===== config.mk =====
export PLATFORM = asap7
export DESIGN_NAME = binary_tx_flat
export DESIGN_NICKNAME = d
export VERILOG_FILES = /design/src/rtl/binary_tx_pkg.sv /design/src/rtl/binary_tx_if.sv /design/src/rtl/binary_tx_piso_shift.sv /design/src/rtl/binary_tx.sv /design/src/flat_wrapper.sv
export SDC_FILE = /design/constraint.sdc
export NUM_CORES = 1
export LEC_CHECK = 0
export ABC_AREA = 1
export BUFFER_PORTS_ARGS = -buffer_cell BUFx2_ASAP7_75t_R
export CORE_UTILIZATION = 45
export CORNER = BC
export DETAILED_ROUTE_END_ITERATION = 10
export HOLD_SLACK_MARGIN = 12.0
export PLACE_DENSITY = 0.77
export SYNTH_ARGS = -nofsm -noshare
export SYNTH_HDL_FRONTEND = slang
export SYNTH_HIERARCHICAL = 1
export SYNTH_MINIMUM_KEEP_SIZE = 0
export SYNTH_SLANG_ARGS = --single-unit
export TNS_END_PERCENT = 50

===== constraint.sdc =====
# times in ps, capacitances in fF
create_clock -name clk -period 240 [get_ports clk]
set_input_delay 48 -clock clk [delete_from_list [all_inputs] [get_ports clk]]
set_output_delay 48 -clock clk [all_outputs]
set_load 2 [all_outputs]

===== src/rtl/binary_tx_pkg.sv =====
`default_nettype none
// +----------------------------------------------------------------------------+
// | Module      : binary_tx_pkg                                                |
// | Description : Shared definitions for the binary_tx serial pattern          |
// |               transmitter: state width, binary state codes and a helper    |
// |               that picks the state following the data/parity bits.         |
// |               The optional parity feature is enabled by the                |
// |               BINARY_TX_PARITY_EN macro (see binary_tx.sv).                |
// | Revision    : 1.0 - initial release                                        |
// +----------------------------------------------------------------------------+
package binary_tx_pkg;

    localparam int STATE_W = 3;

    localparam logic [STATE_W-1:0] ST_IDLE   = 3'b000;
    localparam logic [STATE_W-1:0] ST_SHIFT  = 3'b001;
    localparam logic [STATE_W-1:0] ST_PARITY = 3'b010;
    localparam logic [STATE_W-1:0] ST_GAP    = 3'b011;
    localparam logic [STATE_W-1:0] ST_DONE   = 3'b100;

    // After the last payload bit the frame goes to GAP, unless the gap is
    // configured away, in which case DONE follows directly.
    function automatic logic [STATE_W-1:0] post_data_state(input int gap);
        return (gap > 0) ? ST_GAP : ST_DONE;
    endfunction

endpackage : binary_tx_pkg
`default_nettype wire


===== src/rtl/binary_tx_if.sv =====
`default_nettype none
// +----------------------------------------------------------------------------+
// | Module      : binary_tx_if                                                 |
// | Description : Handshake/serial bundle of the binary_tx transmitter.        |
// |               master : drives start/pattern, observes the serial side.     |
// |               slave  : the transmitter itself.                             |
// |   start   - request to send (accepted only while ready=1)                  |
// |   pattern - WIDTH-bit parallel data, sampled on acceptance                 |
// |   ready   - high only in IDLE                                              |
// |   w       - serial data to the detector, MSB first                         |
// |   w_valid - high while a data or parity bit is on w                        |
// |   done    - one-cycle pulse at frame end                                   |
// |   State   - current binary-encoded state                                   |
// | Revision    : 1.0 - initial release                                        |
// +----------------------------------------------------------------------------+
interface binary_tx_if
    import binary_tx_pkg::*;
#(
    parameter int WIDTH = 8
) ();

    logic               start;
    logic [WIDTH-1:0]   pattern;
    logic               ready;
    logic               w;
    logic               w_valid;
    logic               done;
    logic [STATE_W-1:0] State;

    modport master (
        output start,
        output pattern,
        input  ready,
        input  w,
        input  w_valid,
        input  done,
        input  State
    );

    modport slave (
        input  start,
        input  pattern,
        output ready,
        output w,
        output w_valid,
        output done,
        output State
    );

endinterface : binary_tx_if
`default_nettype wire


===== src/rtl/binary_tx_piso_shift.sv =====
`default_nettype none
// +----------------------------------------------------------------------------+
// | Module      : piso_shift                                                   |
// | Description : WIDTH-bit parallel-in / serial-out shift register.           |
// |               load has priority over shift; shifting moves left and fills  |
// |               with 0 so the MSB is always the next bit to send.            |
// |   clk   - rising-edge clock                                                |
// |   clr_n - asynchronous active-low clear                                    |
// |   load  - capture din                                                      |
// |   shift - shift left by one                                                |
// |   din   - parallel input                                                   |
// |   msb   - current most significant bit                                     |
// | Revision    : 1.0 - initial release                                        |
// +----------------------------------------------------------------------------+
module piso_shift #(
    parameter int WIDTH = 8
) (
    input  logic             clk,
    input  logic             clr_n,
    input  logic             load,
    input  logic             shift,
    input  logic [WIDTH-1:0] din,
    output logic             msb
);

    logic [WIDTH-1:0] r_shreg;

    always_ff @(posedge clk or negedge clr_n) begin
        if (!clr_n) begin
            r_shreg <= '0;
        end else if (load) begin
            r_shreg <= din;
        end else if (shift) begin
            r_shreg <= {r_shreg[WIDTH-2:0], 1'b0};
        end
    end

    assign msb = r_shreg[WIDTH-1];

endmodule : piso_shift
`default_nettype wire


===== src/rtl/binary_tx.sv =====
`default_nettype none
// +----------------------------------------------------------------------------+
// | Module      : binary_tx                                                    |
// | Description : Serial pattern transmitter feeding the binary-encoded        |
// |               sequence detector. A pattern captured on start&ready is      |
// |               shifted out MSB first on w, optionally followed by a parity  |
// |               bit, then GAP idle cycles and a one-cycle done pulse.        |
// |   clk   - rising-edge clock                                                |
// |   reset - asynchronous active-low reset                                    |
// |   bus   - binary_tx_if.slave (start, pattern, ready, w, w_valid, done,     |
// |           State)                                                           |
// | Parameters : WIDTH (2..32) pattern length, GAP (0..15) idle cycles.        |
// | Option      : BINARY_TX_PARITY_EN adds the PARITY state carrying the XOR   |
// |               of the captured pattern (even parity).                       |
// | Revision    : 1.0 - initial release                                        |
// +----------------------------------------------------------------------------+
module binary_tx
    import binary_tx_pkg::*;
#(
    parameter int WIDTH = 8,
    parameter int GAP   = 2
) (
    input  logic         clk,
    input  logic         reset,
    binary_tx_if.slave   bus
);

    localparam int                 c_cnt_w      = $clog2(WIDTH);
    localparam logic [c_cnt_w-1:0] c_last_bit   = c_cnt_w'(WIDTH - 1);
    localparam logic [c_cnt_w-1:0] c_cnt_one    = c_cnt_w'(1);
    // The gap counter runs GAP-1 .. 0 so GAP cycles are spent in GAP.
    localparam logic [3:0]         c_gap_load   = (GAP > 0) ? 4'(GAP - 1) : 4'd0;
    localparam logic [STATE_W-1:0] c_after_data = post_data_state(GAP);

    logic [STATE_W-1:0] r_state;
    logic [STATE_W-1:0] w_next;
    logic [c_cnt_w-1:0] r_bit_cnt;
    logic [3:0]         r_gap_cnt;
    logic               w_load;
    logic               w_shift;
    logic               w_msb;

    logic               w_ready;
    logic               w_w;
    logic               w_w_valid;
    logic               w_done;

    // ready is only high in IDLE, so start&ready reduces to start in IDLE.
    assign w_load  = (r_state == ST_IDLE) && bus.start;
    assign w_shift = (r_state == ST_SHIFT);

    piso_shift #(
        .WIDTH (WIDTH)
    ) u_piso_shift (
        .clk   (clk),
        .clr_n (reset),
        .load  (w_load),
        .shift (w_shift),
        .din   (bus.pattern),
        .msb   (w_msb)
    );

`ifdef BINARY_TX_PARITY_EN
    logic r_parity;

    // Parity is taken from the pattern at load so later pattern changes
    // cannot disturb the frame in flight.
    always_ff @(posedge clk or negedge reset) begin
        if (!reset) begin
            r_parity <= 1'b0;
        end else if (w_load) begin
            r_parity <= ^bus.pattern;
        end
    end
`endif

    // State register
    always_ff @(posedge clk or negedge reset) begin
        if (!reset) begin
            r_state <= ST_IDLE;
        end else begin
            r_state <= w_next;
        end
    end

    // Next-state logic; unused codes fall back to IDLE.
    always_comb begin
        w_next = r_state;
        case (r_state)
            ST_IDLE: begin
                if (bus.start) begin
                    w_next = ST_SHIFT;
                end
            end
            ST_SHIFT: begin
                if (r_bit_cnt == c_last_bit) begin
`ifdef BINARY_TX_PARITY_EN
                    w_next = ST_PARITY;
`else
                    w_next = c_after_data;
`endif
                end
            end
`ifdef BINARY_TX_PARITY_EN
            ST_PARITY: begin
                w_next = c_after_data;
            end
`endif
            ST_GAP: begin
                if (r_gap_cnt == 4'd0) begin
                    w_next = ST_DONE;
                end
            end
            ST_DONE: begin
                w_next = ST_IDLE;
            end
            default: begin
                w_next = ST_IDLE;
            end
        endcase
    end

    // Bit and gap counters
    always_ff @(posedge clk or negedge reset) begin
        if (!reset) begin
            r_bit_cnt <= '0;
            r_gap_cnt <= 4'd0;
        end else begin
            if (w_load) begin
                r_bit_cnt <= '0;
            end else if (w_shift) begin
                r_bit_cnt <= r_bit_cnt + c_cnt_one;
            end

            if ((r_state != ST_GAP) && (w_next == ST_GAP)) begin
                r_gap_cnt <= c_gap_load;
            end else if ((r_state == ST_GAP) && (r_gap_cnt != 4'd0)) begin
                r_gap_cnt <= r_gap_cnt - 4'd1;
            end
        end
    end

    // Output decode from registered state only.
    always_comb begin
        w_ready   = 1'b0;
        w_w       = 1'b0;
        w_w_valid = 1'b0;
        w_done    = 1'b0;
        case (r_state)
            ST_IDLE: begin
                w_ready = 1'b1;
            end
            ST_SHIFT: begin
                w_w       = w_msb;
                w_w_valid = 1'b1;
            end
`ifdef BINARY_TX_PARITY_EN
            ST_PARITY: begin
                w_w       = r_parity;
                w_w_valid = 1'b1;
            end
`endif
            ST_DONE: begin
                w_done = 1'b1;
            end
            default: begin
                w_ready = 1'b0;
            end
        endcase
    end

    assign bus.ready   = w_ready;
    assign bus.w       = w_w;
    assign bus.w_valid = w_w_valid;
    assign bus.done    = w_done;
    assign bus.State   = r_state;

endmodule : binary_tx
`default_nettype wire


===== src/flat_wrapper.sv =====
// flat-port wrapper written by rule: the top's interface ports become plain ports
module binary_tx_flat import binary_tx_pkg::*;
#(
    parameter int WIDTH = 8,
    parameter int GAP   = 2
)
  (clk, reset, bus_start, bus_pattern, bus_ready, bus_w, bus_w_valid, bus_done, bus_State);
  binary_tx_if #(.WIDTH(WIDTH)) bus_i ();
  input  logic clk;
  input  logic reset;
  input wire logic [$bits(bus_i.start)-1:0] bus_start;
  input wire logic [$bits(bus_i.pattern)-1:0] bus_pattern;
  output wire logic [$bits(bus_i.ready)-1:0] bus_ready;
  output wire logic [$bits(bus_i.w)-1:0] bus_w;
  output wire logic [$bits(bus_i.w_valid)-1:0] bus_w_valid;
  output wire logic [$bits(bus_i.done)-1:0] bus_done;
  output wire logic [$bits(bus_i.State)-1:0] bus_State;
  assign bus_i.start = bus_start;
  assign bus_i.pattern = bus_pattern;
  assign bus_ready = bus_i.ready;
  assign bus_w = bus_i.w;
  assign bus_w_valid = bus_i.w_valid;
  assign bus_done = bus_i.done;
  assign bus_State = bus_i.State;
  binary_tx #(.WIDTH(WIDTH), .GAP(GAP)) u_core (.clk(clk), .reset(reset), .bus(bus_i));
endmodule

==> results of run 1 <==
==> how the worst min path moves through the flow <==
stage          cells after the start                                    endpoint  slack, ps                                        from
3_3_place_gp                       1  u_core/u_piso_shift/r_shreg[0]$_DFFE_PN0P_         39  u_core/u_piso_shift/r_shreg[0]$_DFFE_PN0P_
6_report                           1             u_core/r_bit_cnt[1]$_DFFE_PN0P_         20                                       reset
2_1_floorplan                      0               u_core/bus.State[0]$_DFF_PN0_         31                                       reset
5_1_grt                            1  u_core/u_piso_shift/r_shreg[5]$_DFFE_PN0P_         20                                       reset
4_1_cts                            1  u_core/u_piso_shift/r_shreg[7]$_DFFE_PN0P_         20                                       reset
3_5_place_dp                       1  u_core/u_piso_shift/r_shreg[0]$_DFFE_PN0P_         39  u_core/u_piso_shift/r_shreg[0]$_DFFE_PN0P_
==> area by class of cell <==
type / instances / area, µm² / share of cell area (%)
clock buffers: 3 / 0.219 / 1.14
multi-input cells: 72 / 7.86 / 41.1
tie cells: 18 / 0.787 / 4.12
inverters: 18 / 0.889 / 4.65
repair buffers: 18 / 1.33 / 6.94
flip-flops and latches: 18 / 6.82 / 35.7
well taps: 42 / 1.22 / 6.40
==> report_power, final <==
part / switching (mW) / internal (mW)
sequential: 0.0586 / 0.168
clock: 0.0330 / 0.0171
combinational: 0.247 / 0.153
total: 0.339 / 0.339
==> layer usage <==
layer	vias to the layer above	GRT usage, %
M7	-	0
M2	529	10.8
M3	38	11.9
M1	394	-
M6	0	0
M4	13	1.58
M5	0	2.21
==> placed cells by master (no fill, tap or decap), drive strengths merged <==
cell	n
NAND2	24
AND4	1
AOI211	1
OAI22	1
NOR3	1
AND2	7
BUF	21
XNOR2	1
XOR2	1
OR2	1
INV	18
NOR2	13
TIEHI	18
OAI21	14
AOI21	4
AND3	2
DFFASRHQN	18
NAND3	1
==> sequential cells by signal (all words and copies together) (netlist names) <==
signal                       count
u_core/r_gap_cnt                 4
u_core/u_piso_shift/r_shreg      8
u_core/bus.State                 3
u_core/r_bit_cnt                 3
==> stage by stage <==
stage	cells	instance area (µm²)	worst slack, ps	utilization [%]
2_1_floorplan	128	16.6	44.1	-
3_3_place_gp	186	18.9	43.1	56.7
3_5_place_dp	186	18.9	38.8	56.7
4_1_cts	189	19.1	9.38	57.3
5_1_grt	189	19.1	2.80	57.3
6_report	189	19.1	10.5	57.3
==> cell families (layout without fill, tap and decap cells) <==
kind of cell	count (synthesis)	count (layout)	synth area share (%)
other	2	18	0.551
buffers and inverters	20	39	6.98
AND/OR/NAND/NOR	50	50	32.2
XOR/XNOR	2	2	2.02
flip-flops	18	18	43.0
AO/OA/AOI/OAI	20	20	15.2
==> critical path, cell delays in order (launching register included) <==
cell	delay (ps)
DFFASRHQNx1	62
NAND2x2	23
NOR2x2	24
AND2x2	24
BUFx2	15
==> out/metrics.csv, run 1 <==
metric,value,unit
status,"complete, no violations",
drt_iter0_markers,3,
synth_commonest_cells,"18 x DFFASRHQNx1, 17 x NAND2x1, 15 x INVx1, 14 x OAI21x1, 10 x NOR2x1",
finalCritPeriodShare,95.6,%
ys_ff_latch,18,
die_y,7.94,µm
dr_total_vias,974,
maxCapViolCount,0,
wl_m3,136,µm
r2r_cells,8,
dieArea,63.0,µm²
numCtsBuffers,3,
cts_resized,0,
end_kind,output pin,
m4_length,15,µm
nets,160,
yosys.cell_count.top_type,DFFASRHQNx1,
wl_per_cell,1.29,µm
clk_pin_slew,21,ps
cts_tree,built,
crit_end,bus_w,
holdBufCountCts,0,
synth.area.top_cells,"DFFASRHQNx1 43%, OAI21x1 10%, NAND2x1 9.4%",
min_period,230,ps
cts_max_path_buffers,2,
grt_pass1_vias,1031,
cp-startpoint,u_core/bus.State[1]$_DFF_PN0_,
async_flop_share,100,%
grt-ovfl-total,0,
worstReg2RegEnd,u_core/u_piso_shift/r_shreg[6]$_DFFE_PN0P_,
drtAntennaViolNets,0,
peakVddDrop,16.3,mV
rsz0062_at_grt,false,
yosysWarnings,34,
drive_gt1_share,29.9,%
grt_pass1_wl,419,µm
maxSlewHeadroom,81.5,%
crit_path_max_fanout,8,
clock-sinks,18,
syn_to_final_growth,20.5,%
p_total,0.677,mW
die_x,7.94,µm
synth_top_cell_by_area,DFFASRHQNx1,
skew,2.21,ps
holdCritPathClass,in2async,
routed_wl,243,µm
top_layer,M5,
dp_hpwl,203,µm
drc_errors,0,
crit_arrival,182,ps
fmax,4.36,GHz
fill_cells,170,
diodes,0,
r2r_start,u_core/bus.State[1]$_DFF_PN0_,
final-setup-viol-count,0,
p_leak,8.99,nW
grt_usage,5.46,%
avgSynthCellArea,0.142,µm²
startpoint_type,flip-flop,
place_congestion,0.463,
ys_dominant_reg_cell,DFFASRHQNx1,
path_class,reg2out,
synth_cell_type_count,23,
drv_slew,0,
netlist_area,15.9,µm²
htree_levels,1,
seq_area_frac_synth,43.0,%
wl_m2,81,µm
powerDensity,35400,nW/µm²
synth_cells,112,
crit_required,192,ps
tightest_slew,59.3,ps
reg2reg_slack,35,ps
cts_setup_buffers,0,
core,33.4,µm²
grt_max_degree,19,
worst_hold_slack,20.1,ps
ios,18,
rows,21,
hold_violations,0,
portBuffers,17,
fin_tns_setup,0,ps
start_util,47.6,%
cts_root_buf,BUFx2,
dr.pass1.iters,2,
detail_route.vias_per_cell,5.15,
clk_latency,32,ps
netlist.area_leader.share,43.0,%
Note: power is estimated with default switching activity, not from simulation.
==> run 2: changes to the inputs <==
--- a/config.mk
+++ b/config.mk
@@ -7,11 +7,11 @@
 export LEC_CHECK = 0
 export ABC_AREA = 1
 export BUFFER_PORTS_ARGS = -buffer_cell BUFx2_ASAP7_75t_R
-export CORE_UTILIZATION = 45
+export CORE_UTILIZATION = 50
 export CORNER = BC
 export DETAILED_ROUTE_END_ITERATION = 10
 export HOLD_SLACK_MARGIN = 12.0
-export PLACE_DENSITY = 0.77
+export PLACE_DENSITY = 0.83
 export SYNTH_ARGS = -nofsm -noshare
 export SYNTH_HDL_FRONTEND = slang
 export SYNTH_HIERARCHICAL = 1
==> constraint.sdc (replaced) <==
# times in ps, capacitances in fF
create_clock -name clk -period 260 [get_ports clk]
set_input_delay 52 -clock clk [delete_from_list [all_inputs] [get_ports clk]]
set_output_delay 52 -clock clk [all_outputs]
set_load 2 [all_outputs]
==> run 2 against run 1 <==
Compared with the run above:
- die area is 7.5% lower
- core utilization is 6.8 points higher
- worst hold slack better by 0.092 ps
- critical path depth stayed put
- critical path type unchanged
- largest cell class unchanged
- highest routed layer unchanged
==> out/metrics.csv, run 2 (synthesis gave the netlist of run 1 again) <==
metric,value,unit,change
status,"complete, no violations",,
portBuffers,17,,unchanged
numCtsBuffers,3,,unchanged
p_total,0.643,mW,-5.1%
startpoint_type,flip-flop,,
final_util,64.1,%,+6.8 points
grt_pass1_wl,401,µm,-4.3%
layout_commonest_cell,BUFx2,,
die_y,7.64,µm,-3.8%
diodes,0,,unchanged
setup_slack,24.9,ps,+14.5 ps
finalCritPeriodShare,90.4,%,
crit_buf_inv,1,,unchanged
crit_required,208,ps,+16 ps
dieArea,58.3,µm²,-7.5%
start_util,52.9,%,+5.3 points
die_x,7.64,µm,-3.8%
crit_family,simple AND/OR/NAND/NOR gates,,
rows,20,,-4.8%
grt_pass1_vias,1004,,-2.6%
holdCritPathClass,in2async,,
r2r_cells,8,,unchanged
ios,18,,unchanged
cts_tree,built,,
fin_tns_setup,0,ps,unchanged
min_period,235,ps,
place_ws,58.2,ps,+19.4 ps
grt-ovfl-total,0,,unchanged
critical-path-max-stage-delay,62,ps,about the same
detail_route.vias_per_cell,5.24,,+1.7%
core,30.0,µm²,-10%
peakVddDrop,13.5,mV,-17%
top_regs,"u_core/u_piso_shift/r_shreg x8, u_core/r_gap_cnt x4",,
drive_gt1_share,30.4,%,+0.47 points
crit_chain,"NAND2x2, NOR2x2, AND2x2, BUFx2",,
htree_levels,1,,unchanged
stdcell_area,19.2,µm²,+0.61%
cts_max_path_buffers,2,,unchanged
powerDensity,33400,nW/µm²,-5.6%
grt_usage,5.22,%,-0.23 points
swShare,48.7,%,-1.3 points
syn_to_final_growth,21.2,%,
hold_violations,0,,unchanged
skew,2.33,ps,+0.114 ps
clk_latency,33,ps,about the same
fmax,4.25,GHz,
dp_hpwl,195,µm,-3.6%
nets,160,,unchanged
top_register,u_core/u_piso_shift/r_shreg,,
p_leak,9.15,nW,+1.7%
crit_arrival,183,ps,+2 ps
wl_m3,121,µm,-11%
cts_setup_buffers,0,,unchanged
layout_common_cells,"20 x BUFx2, 18 x DFFASRHQNx1, 18 x TIEHIx1, 17 x NAND2x1, 15 x INVx1",,
m4_length,10,µm,-33%
clock_power_share,10.2,%,+2.8 points
path_class,reg2out,,
clock-sinks,18,,unchanged
dr_total_vias,985,,+1.1%
holdBufCountCts,0,,unchanged
drtAntennaViolNets,0,,unchanged
drv_slew,0,,unchanged
worst_path_max_delay_cell,DFFASRHQNx1,,
end_kind,output pin,,
clk_pin_slew,23,ps,+2 ps
maxSlewHeadroom,80.9,%,-0.61 points
dr.pass1.iters,2,,unchanged
internal_power,0.330,mW,-2.7%
tightest_slew,61.3,ps,+1.96 ps
drt_iter0_markers,14,,+11
rsz0062_at_grt,false,,
cts_root_buf,BUFx2,,
dpl-instance-area,18.9,µm²,-0.31%
final-setup-viol-count,0,,unchanged
cts_resized,0,,unchanged
maxCapViolCount,0,,unchanged
crit_path_max_fanout,8,,unchanged
reg2reg_slack,54,ps,+18 ps
wl_m2,85,µm,+4.9%
place_congestion,0.468,,+1.1%
routed_wl,231,µm,-4.9%
top_layer,M5,,
largest_register_ffs,8,,unchanged
seqPwrFrac,32.6,%,-0.9 points
power.net_switching,0.313,mW,-7.5%
wl_per_cell,1.23,µm,-4.4%
grt_max_degree,19,,unchanged
drc_errors,0,,unchanged
pwr-share-comb,57.3,%,-1.8 points
cp.depth,4,,unchanged
## run 2: cell types whose count changed in the layout (fill, tap and decap cells not counted), sizes merged
cell  delta
BUF      +1
## run 2: worst reg2reg max path: cells and delay by family (launching register included)
kind | cells | stage delay (ps)
AND/OR/NAND/NOR | 4 | 63
AO/OA/AOI/OAI | 1 | 10
flip-flops | 1 | 62
buffers and inverters | 3 | 59
## run 2: final cells by class
| class | instances | area (µm²) |
|---|---|---|
| Clock buffer | 4 | 0.394 |
| Fill cell | 163 | 10.8 |
| Inverter | 18 | 0.889 |
| Multi-Input combinational cell | 72 | 7.86 |
| Sequential cell | 18 | 6.82 |
| Tap cell | 40 | 1.17 |
| Tie cell | 18 | 0.787 |
| Timing Repair Buffer | 18 | 1.33 |
## run 2: path summary, 6_finish.rpt
kind / from / to
max: u_core/bus.State[1]$_DFF_PN0_ / bus_w
min: reset / u_core/r_gap_cnt[3]$_DFFE_PN0P_
max reg2reg: u_core/bus.State[1]$_DFF_PN0_ / u_core/u_piso_shift/r_shreg[4]$_DFFE_PN0P_
min reg2reg: u_core/u_piso_shift/r_shreg[0]$_DFFE_PN0P_ / u_core/u_piso_shift/r_shreg[0]$_DFFE_PN0P_
max in group asynchronous: reset / u_core/u_piso_shift/r_shreg[2]$_DFFE_PN0P_
min in group clk: bus_pattern[0] / u_core/u_piso_shift/r_shreg[0]$_DFFE_PN0P_
## run 2: power by group through the flow
stage | registers, mW | clock network [mW] | logic [mW]
final | 0.209 | 0.0654 | 0.368
after global routing | 0.213 | 0.0687 | 0.385
after CTS | 0.210 | 0.0656 | 0.371
after detailed placement | 0.213 | 0 | 0.371
after global placement | 0.211 | 0 | 0.366
after floorplan | 0.201 | 0 | 0.335
## run 2: routing by layer
metal / vias to the layer above / global-route usage [%]
M1: 395 / -
M2: 544 / 10.7
M3: 30 / 11.0
M4: 16 / 1.55
M5: 0 / 2.31
M6: 0 / 0
M7: - / 0
## run 2: stage by stage
stage | hold WS, ps | cells
6_report | 20.2 | 188
5_1_grt | 21.6 | 188
4_1_cts | 22.4 | 188
3_5_place_dp | 39.6 | 184
3_3_place_gp | 40.0 | 184
2_1_floorplan | 35.1 | 128
